### src/rtl/timer_pkg.sv
// Shared definitions for the timer interrupt controller.
//  - Source indices of the 12 timer strobes (channel c: CMIA=3c, CMIB=3c+1, OVI=3c+2)
//  - Request FSM state encoding
package timer_pkg;

  localparam int unsigned SRC_CMIA0 = 0;
  localparam int unsigned SRC_CMIB0 = 1;
  localparam int unsigned SRC_OVI0  = 2;
  localparam int unsigned SRC_CMIA1 = 3;
  localparam int unsigned SRC_CMIB1 = 4;
  localparam int unsigned SRC_OVI1  = 5;
  localparam int unsigned SRC_CMIA2 = 6;
  localparam int unsigned SRC_CMIB2 = 7;
  localparam int unsigned SRC_OVI2  = 8;
  localparam int unsigned SRC_CMIA3 = 9;
  localparam int unsigned SRC_CMIB3 = 10;
  localparam int unsigned SRC_OVI3  = 11;

  typedef enum logic [1:0] {
    StIdle = 2'd0,
    StReq  = 2'd1,
    StGap  = 2'd2
  } irq_state_e;

endpackage

### src/rtl/timer_irq_ctrl_if.sv
// Bus bundle between the timer interrupt controller and its neighbours.
//  master : strobe sources, register writes and CPU acknowledge (driven into the controller)
//  slave  : the controller itself (drives irq_req/irq_vec and register readback)
interface timer_irq_ctrl_if #(
  parameter int unsigned NUM_SRC   = 12,
  parameter int unsigned VEC_WIDTH = 4
);
  logic [NUM_SRC-1:0]   src_in;
  logic                 en_we;
  logic [NUM_SRC-1:0]   en_wdata;
  logic                 clr_we;
  logic [NUM_SRC-1:0]   clr_wdata;
  logic                 irq_ack;
  logic                 irq_req;
  logic [VEC_WIDTH-1:0] irq_vec;
  logic [NUM_SRC-1:0]   pending;
  logic [NUM_SRC-1:0]   enable;

  modport master (
    output src_in, en_we, en_wdata, clr_we, clr_wdata, irq_ack,
    input  irq_req, irq_vec, pending, enable
  );

  modport slave (
    input  src_in, en_we, en_wdata, clr_we, clr_wdata, irq_ack,
    output irq_req, irq_vec, pending, enable
  );
endinterface

### src/rtl/irq_prio_enc.sv
// Lowest-index-wins priority encoder.
//  req   : request vector
//  idx   : index of the lowest set bit (0 when none)
//  valid : any bit of req set
module irq_prio_enc #(
  parameter int unsigned NUM_SRC   = 12,
  parameter int unsigned VEC_WIDTH = 4
) (
  input  logic [NUM_SRC-1:0]   req,
  output logic [VEC_WIDTH-1:0] idx,
  output logic                 valid
);

  always_comb begin
    idx   = '0;
    valid = 1'b0;
    // Scan downwards so the lowest set index is the last one written.
    for (int i = int'(NUM_SRC) - 1; i >= 0; i--) begin
      if (req[i]) begin
        idx   = VEC_WIDTH'(i);
        valid = 1'b1;
      end
    end
  end

endmodule

### src/rtl/timer_irq_ctrl.sv
// Timer interrupt controller: folds the 12 timer strobes into one vectored CPU request.
//  clk, rst_n : clock, asynchronous active-low reset
//  bus.src_in : strobes; rising edges set pending bits regardless of enable
//  bus.en_*   : enable-mask write;  bus.clr_* : write-1-to-clear of pending bits
//  bus.irq_ack: CPU acknowledge pulse, honoured only while irq_req is high
//  bus.irq_req/irq_vec : request and the frozen winning source index
//  bus.pending/enable  : register readback
module timer_irq_ctrl
  import timer_pkg::*;
#(
  parameter int unsigned NUM_SRC   = 12,
  parameter int unsigned VEC_WIDTH = 4
) (
  input  logic           clk,
  input  logic           rst_n,
  timer_irq_ctrl_if.slave bus
);

  logic [NUM_SRC-1:0]   src_q;
  logic [NUM_SRC-1:0]   pending_q, pending_d;
  logic [NUM_SRC-1:0]   enable_q, enable_d;
  logic [NUM_SRC-1:0]   src_rise, clr_mask, active;
  logic [VEC_WIDTH-1:0] vec_q, vec_d, winner;
  logic                 any_active, ack_clear;
  irq_state_e           state_q, state_d;

  assign src_rise = bus.src_in & ~src_q;
  assign active   = pending_q & enable_q;

  irq_prio_enc #(
    .NUM_SRC  (NUM_SRC),
    .VEC_WIDTH(VEC_WIDTH)
  ) u_prio_enc (
    .req  (active),
    .idx  (winner),
    .valid(any_active)
  );

  always_comb begin
    state_d   = state_q;
    vec_d     = vec_q;
    ack_clear = 1'b0;
    unique case (state_q)
      StIdle: begin
        if (any_active) begin
          state_d = StReq;
          vec_d   = winner;
        end
      end
      StReq: begin
        // Ack beats withdrawal; a higher-priority arrival never preempts.
        if (bus.irq_ack) begin
          ack_clear = 1'b1;
          state_d   = StGap;
        end else if (!active[vec_q]) begin
          state_d = StIdle;
        end
      end
      StGap:   state_d = StIdle;
      default: state_d = StIdle;
    endcase
  end

  always_comb begin
    clr_mask = (bus.clr_we ? bus.clr_wdata : '0) |
               (ack_clear ? (NUM_SRC'(1) << vec_q) : '0);
    // New edges override any clear in the same cycle.
    pending_d = (pending_q & ~clr_mask) | src_rise;
    enable_d  = bus.en_we ? bus.en_wdata : enable_q;
  end

  always_ff @(posedge clk or negedge rst_n) begin
    if (!rst_n) begin
      src_q     <= '0;
      pending_q <= '0;
      enable_q  <= '0;
      vec_q     <= '0;
      state_q   <= StIdle;
    end else begin
      src_q     <= bus.src_in;
      pending_q <= pending_d;
      enable_q  <= enable_d;
      vec_q     <= vec_d;
      state_q   <= state_d;
    end
  end

  assign bus.irq_req = (state_q == StReq);
  assign bus.irq_vec = vec_q;
  assign bus.pending = pending_q;
  assign bus.enable  = enable_q;

endmodule

### src/flat_wrapper.sv
// flat-port wrapper written by rule: the top's interface ports become plain ports
module timer_irq_ctrl_flat import timer_pkg::*;
#(
  parameter int unsigned NUM_SRC   = 12,
  parameter int unsigned VEC_WIDTH = 4
)
  (clk, rst_n, bus_src_in, bus_en_we, bus_en_wdata, bus_clr_we, bus_clr_wdata, bus_irq_ack, bus_irq_req, bus_irq_vec, bus_pending, bus_enable);
  timer_irq_ctrl_if #(.NUM_SRC(NUM_SRC), .VEC_WIDTH(VEC_WIDTH)) bus_i ();
  input  logic clk;
  input  logic rst_n;
  input wire logic [$bits(bus_i.src_in)-1:0] bus_src_in;
  input wire logic [$bits(bus_i.en_we)-1:0] bus_en_we;
  input wire logic [$bits(bus_i.en_wdata)-1:0] bus_en_wdata;
  input wire logic [$bits(bus_i.clr_we)-1:0] bus_clr_we;
  input wire logic [$bits(bus_i.clr_wdata)-1:0] bus_clr_wdata;
  input wire logic [$bits(bus_i.irq_ack)-1:0] bus_irq_ack;
  output wire logic [$bits(bus_i.irq_req)-1:0] bus_irq_req;
  output wire logic [$bits(bus_i.irq_vec)-1:0] bus_irq_vec;
  output wire logic [$bits(bus_i.pending)-1:0] bus_pending;
  output wire logic [$bits(bus_i.enable)-1:0] bus_enable;
  assign bus_i.src_in = bus_src_in;
  assign bus_i.en_we = bus_en_we;
  assign bus_i.en_wdata = bus_en_wdata;
  assign bus_i.clr_we = bus_clr_we;
  assign bus_i.clr_wdata = bus_clr_wdata;
  assign bus_i.irq_ack = bus_irq_ack;
  assign bus_irq_req = bus_i.irq_req;
  assign bus_irq_vec = bus_i.irq_vec;
  assign bus_pending = bus_i.pending;
  assign bus_enable = bus_i.enable;
  timer_irq_ctrl #(.NUM_SRC(NUM_SRC), .VEC_WIDTH(VEC_WIDTH)) u_core (.clk(clk), .rst_n(rst_n), .bus(bus_i));
endmodule
### config.mk
export PLATFORM = asap7
export DESIGN_NAME = timer_irq_ctrl_flat
export DESIGN_NICKNAME = d
export VERILOG_FILES = /design/src/rtl/timer_pkg.sv /design/src/rtl/timer_irq_ctrl_if.sv /design/src/rtl/irq_prio_enc.sv /design/src/rtl/timer_irq_ctrl.sv /design/src/flat_wrapper.sv
export SDC_FILE = /design/constraint.sdc
export NUM_CORES = 1
export LEC_CHECK = 0
export BUFFER_PORTS_ARGS = -buffer_cell BUFx2_ASAP7_75t_R
export CAP_MARGIN = 20
export CORE_UTILIZATION = 40
export CORNER = TC
export CTS_BUF_LIST = BUFx16f_ASAP7_75t_R
export CTS_CLUSTER_DIAMETER = 30
export DETAILED_ROUTE_END_ITERATION = 8
export SKIP_CTS_REPAIR_TIMING = 1
export SYNTH_ARGS = -nofsm -noshare
export SYNTH_HDL_FRONTEND = slang
export SYNTH_HIERARCHICAL = 1
export SYNTH_MINIMUM_KEEP_SIZE = 0
export SYNTH_SLANG_ARGS = --single-unit
### constraint.sdc
# times in ps, capacitances in fF
create_clock -name clk -period 645 [get_ports clk]
set_input_delay 129 -clock clk [delete_from_list [all_inputs] [get_ports clk]]
set_output_delay 129 -clock clk [all_outputs]
set_load 2 [all_outputs]
Word-level counts from Yosys, hierarchy flattened

Cells that the tools add are included.

$lt $le $gt $ge: 1
Equal/unequal tests: 3
Shift operators: 1
Mux-type cells: 34
Bitwise logic cells: 7
Reduce and logical (&&, ||, !) cells: 3

Operator list:

| kind                                                   | number |
|---|---|
| 2-to-1 mux 4 bit                                       | 12 |
| bitwise AND 12 bit                                     | 3 |
| 2-to-1 mux 12 bit                                      | 2 |
| inverter 12 bit                                        | 2 |
| bitwise OR 12 bit                                      | 2 |
| 2-to-1 mux 1 bit                                       | 15 |
| << shifter 1 x 4 -> 12 bit (first input constant)      | 1 |
| 2-to-1 mux 2 bit                                       | 3 |
| < comparator 4 x 5 -> 1 bit (second input constant)    | 1 |
| binary-select mux 1 bit (select 4 bit)                 | 1 |
| one-hot mux 2 bit (2 select lines)                     | 1 |
| AND reduction 2 bit                                    | 2 |
| inequality test 3 bit (second input constant)          | 1 |
| equality test 2 x 1 -> 1 bit (second input constant)   | 1 |
| zero test 2 bit                                        | 1 |
| inequality test 2 x 1 -> 1 bit (second input constant) | 1 |

Flip-flop bits (word level): 42
Input bits: 41
Output and inout bits: 29
Logic and storage cells: 54

Longest topological paths before layout

Depth in word-level cells: 15
Mapped depth: 9
Mapped depth without buffers: 9

By module

The synthesis kept the hierarchy.

Modules (own cells, without submodules):

| module         | times used | cells each | area each (sq um) | sequential area each (sq um) |
|---|---|---|---|---|
| timer_irq_ctrl | 1          | 180        | 28.898            | 15.921 |
| irq_prio_enc   | 1          | 26         | 2.187             | 0.000 |

Least setup slack after synthesis

OpenSTA, ideal clock, no wires.

Path type: reg2reg
Start point: register u_core.enable_q[10] (netlist: u_core/bus.enable[10])
End point: register u_core.state_q[0]
Setup time: 10.7 ps
Data arrival time: 284.5 ps
Required time: 634.3 ps
Setup slack: 349.8 ps
Stages on the path, launching flop included: 10
Path buffers: 0
Clock period less this slack: 295.2 ps
Path through: DFFASRHQNx1 OR2x2 INVx1 OR2x2 OR3x1 OR3x1 NAND3x1 AND4x1 OA211x2 AOI221x1

Cells in the longest elaborated chain, start to end: 14
Elaborated cells on any way between the ends: 17
Classes of those cells: eq/ne: 2; mux: 13; bitwise: 1; reduce/logical: 1

RTL lines:

| element                                         | line                 | source |
|---|---|---|
| from (decl)                                     | timer_irq_ctrl.sv:21 | `logic [NUM_SRC-1:0] enable_q, enable_d;` |
| from (signal assigned)                          | timer_irq_ctrl.sv:82 | `enable_q <= enable_d;` |
| bitwise AND 12 bit                              | timer_irq_ctrl.sv:28 | `assign active = pending_q & enable_q;` |
| net u_core.active[10]                           | timer_irq_ctrl.sv:22 | `logic [NUM_SRC-1:0] src_rise, clr_mask, active;` |
| 2-to-1 mux 1 bit (11 in a row)                  | irq_prio_enc.sv:19   | `if (req[i]) begin` |
| net u_core.any_active                           | timer_irq_ctrl.sv:24 | `logic any_active, ack_clear;` |
| inequality test 2 x 1 -> 1 bit (no source line) | --                   |  |
| AND reduction 2 bit (no source line)            | --                   |  |
| to (signal assigned)                            | timer_irq_ctrl.sv:78 | `state_q <= StIdle;` |
| to (signal assigned)                            | timer_irq_ctrl.sv:84 | `state_q <= state_d;` |
| to (decl)                                       | timer_irq_ctrl.sv:25 | `irq_state_e state_q, state_d;` |

The timed path passes the listed nets, and every way through them passes these cells. The select of a mux whose other input is x is not followed.
A chain may end at the register's enable or synchronous reset.

Worst setup path after layout

Start point: register u_core.vec_q[0] (netlist: u_core/bus.irq_vec[0])
End point: output port bus_irq_vec[0]

RTL lines:

| element                | line                 | source |
|---|---|---|
| from (decl)            | timer_irq_ctrl.sv:23 | `logic [VEC_WIDTH-1:0] vec_q, vec_d, winner;` |
| from (signal assigned) | timer_irq_ctrl.sv:83 | `vec_q <= vec_d;` |
| to (decl)              | flat_wrapper.sv:18   | `output wire logic [$bits(bus_i.irq_vec)-1:0] bus_irq_vec;` |

No word-level cell between the ends.

==> load_flow_metrics.sql <==
INSERT INTO impl_metrics (metric_group, metric, value, unit) VALUES
('yosys', 'ys_seq_area_share', '51.2', '%'),
('yosys', 'avgSynthCellArea', '0.151', 'sq um'),
('placed_design', 'dp_hpwl', '540', 'um'),
('clock_tree', 'register_clock_pin_slew_on_the_reported_worst_setup_and_hold_paths', '12', 'ps'),
('yosys', 'synthesis.instances', '206', ''),
('global_routing', 'first_global_vias', '2303', ''),
('yosys', 'synthArstFlopShare', '100', '%'),
('power', 'power.density_cell_area', '6700', 'mW/mm^2'),
('routing', 'total_via_count_after_detailed_routing', '2284', ''),
('global_routing', 'grt_max_degree', '43', ''),
('timing', 'max_freq', '3.11', 'GHz'),
('timing', 'worst_slew_margin_rel', '41.6', '%'),
('flow_run', 'cap_violations', '0', ''),
('placed_design', 'gp_congestion', '0.563', ''),
('routing', 'drt_drc_violations_left', '0', ''),
('hold_path', 'min-delay-start', 'u_core/src_q[6]$_DFF_PN0_', ''),
('timing', 'period_minus_slack', '322', 'ps'),
('setup_path', 'timing.setup.critical_path_class', 'reg -> out', ''),
('layout', 'seq_area', '15.9', 'sq um'),
('timing', 'timing_worst_slew_pin_value', '187', 'ps'),
('setup_path', 'setup.worst_path.end_class', 'output pin', ''),
('global_routing', 'grt_first_pass_wirelength', '1.09', 'mm'),
('yosys', 'yosysWarningCount', '34', ''),
('yosys', 'yosys-top-cells-area', 'DFFASRHQNx1, AOI221x1, AO21x1, NOR2x1, INVx1', ''),
('clock_tree', 'h-tree-depth', '2', ''),
('yosys', 'synthesis.area', '31.1', 'sq um'),
('yosys', 'synth_largest_area_cell', 'DFFASRHQNx1', ''),
('timing', 'worst_case_clock_skew', '2.94', 'ps'),
('setup_path', 'timing.critical_path.max_delay_family', 'flip-flops', ''),
('yosys', 'ys.flop_type', 'DFFASRHQNx1', ''),
('routing', 'dr.first_iter.drc_count', '66', ''),
('routing', 'drt_pass1_iterations', '4', ''),
('hold_path', 'worstHoldPathCells', '1', ''),
('timing', 'layout_worst_path_cycle_share', '49.9', '%'),
('setup_path', 'timing.critical_path.from_type', 'flop', ''),
('routing', 'finalWirelength', '678', 'um'),
('yosys', 'yosys-top-cells-count', 'DFFASRHQNx1, INVx1, AO21x1', ''),
('die', 'chipWidth', '10.8', 'um'),
('die', 'fp.dieH', '10.8', 'um'),
('power', 'p_leak', '24.6', 'nW'),
('setup_path', 'rr_startpoint', 'u_core/bus.enable[10]$_DFFE_PN0P_', ''),
('layout', 'stdcell_count', '381', ''),
('yosys', 'yosys.area.top_type_share', '51.2', '%'),
('setup_path', 'cp_data_required_time', '516', 'ps'),
('hold_path', 'min_to', 'u_core/bus.pending[6]$_DFF_PN0_', ''),
('hold_path', 'timing.hold.worst.class', 'reg -> reg', ''),
('layout', 'net_count_final', '357', ''),
('setup_path', 'critical-path-max-stage-delay', '89', 'ps'),
('outcome', 'outcome', 'completed', ''),
('layout', 'final_core_utilization', '54.2', '%'),
('placed_design', 'placed_cells', '373', ''),
('power', 'power', '0.274', 'mW'),
('clock_tree', 'cts_tree', 'built', ''),
('power', 'ir_drop_worst_vdd', '1.95', 'mV'),
('routing', 'avgRoutedWirePerCell', '1.78', 'um'),
('layout', 'syn2layout_area_growth', '31.8', '%'),
('die', 'placementRows', '32', ''),
('routing', 'antenna_left', '0', ''),
('timing', 'final-hold-violation-count', '0', ''),
('yosys', 'synth.lib_cells_used.distinct', '27', ''),
('timing', 'drv_slew', '0', ''),
('layout', 'multiInputGateArea', '12.5', 'sq um'),
('setup_path', 'worst-path-buf-inv', '2', ''),
('placed_design', 'portBuffers', '69', ''),
('setup_path', 'path_max_fanout', '9', ''),
('timing', 'fin_tns_setup', '0', 'ps'),
('die', 'die_area', '117', 'sq um'),
('yosys', 'yosysMostFrequentCell', 'DFFASRHQNx1', ''),
('clock_tree', 'clock_sink_count', '42', ''),
('die', 'initial_utilization', '41.1', '%'),
('clock_tree', 'cts_made_buffers', '5', '');
## layer usage
metal | vias up | routed length [um] | track usage (%)
M4 | 46 | 61 | 3.14
M2 | 1236 | 255 | 16.2
M6 | 0 | 0 | 0
M1 | 870 | - | -
M5 | 0 | 37 | 2.81
M7 | - | 0 | 0
M3 | 132 | 324 | 14.6
## metrics by stage
step           hold slack [ps]  area (sq um)  worst slack [ps]
2_1_floorplan             59.9          32.9               350
3_3_place_gp              60.3          39.1               341
3_5_place_dp              60.6          39.1               334
4_1_cts                   60.0          41.0               322
5_1_grt                   62.0          41.0               315
6_report                  60.3          41.0               323
## worst reg2reg max path, stage by stage (launching register included)
cell and delay [ps]:
DFFASRHQNx1 64, OR2x2 28, INVx1 10, OR2x2 25
OR3x1 33, OR3x1 37, NAND3x1 29, AND4x1 37
OA211x2 27, AOI221x1 12
## flip-flops by register name (all words and copies together) (netlist names)
register and cells:
u_core/bus.enable 12, u_core/bus.irq_vec 4, u_core/bus.pending 12, u_core/src_q 12, u_core/state_q 2
## worst max path at each step
stage | startpoint | to | slack (ps) | cells after the start
after detailed placement | u_core/bus.enable[10]$_DFFE_PN0P_ | u_core/state_q[0]$_DFFE_PN0P_ | 334 | 9
after global routing | u_core/bus.irq_vec[0]$_DFFE_PN0P_ | bus_irq_vec[0] | 315 | 2
after CTS | u_core/bus.irq_vec[0]$_DFFE_PN0P_ | bus_irq_vec[0] | 322 | 2
after global placement | u_core/bus.enable[10]$_DFFE_PN0P_ | u_core/state_q[0]$_DFFE_PN0P_ | 341 | 9
after floorplan | u_core/bus.enable[10]$_DFFE_PN0P_ | u_core/state_q[0]$_DFFE_PN0P_ | 350 | 9
final | u_core/bus.irq_vec[0]$_DFFE_PN0P_ | bus_irq_vec[0] | 323 | 2
## cell type report
class	count	share of cell area, %
Clock buffer	5	3.92
Clock inverter	3	0.605
Inverter	42	4.66
Multi-Input combinational cell	114	30.6
Sequential cell	42	38.9
Tap cell	64	4.56
Tie cell	42	4.49
Timing Repair Buffer	69	12.3
## cells in the final DEF (no fill, tap or decap)
cell         instances
AO31x2               1
BUFx16f              5
AO21x1              30
AND2x2               9
BUFx2               69
DFFASRHQNx1         42
OA211x2              4
TIEHIx1             42
AOI211x1             2
NOR2x1              23
AOI221x1            14
INVx1               39
OR4x1                5
INVx5                1
OR3x1                9
AND3x2               1
OA21x2               2
AND3x1               2
INVx2                1
NAND2x1              1
OR2x2                5
AND5x1               2
AND5x2               1
INVx3                4
NAND3x1              1
AND4x1               1
AO32x1               1
## power breakdown
| part | total [mW] | switching [mW] | leakage (nW) | internal [mW] |
|---|---|---|---|---|
| Sequential | 0.0961 | 0.0177 | 7.45 | 0.0784 |
| Combinational | 0.0898 | 0.0471 | 14.3 | 0.0427 |
| Clock | 0.0885 | 0.0328 | 2.84 | 0.0557 |
| Total | 0.274 | 0.0975 | 24.6 | 0.177 |
## cells by family after synthesis
logic type	after synthesis	synth area share, %
AOI/OAI and AO/OA	54	22.0
other	1	0.141
DFF	42	51.2
and+or+nand+nor	60	18.3
buffers and inverters	49	8.30
(Power assumes the default switching activity.)
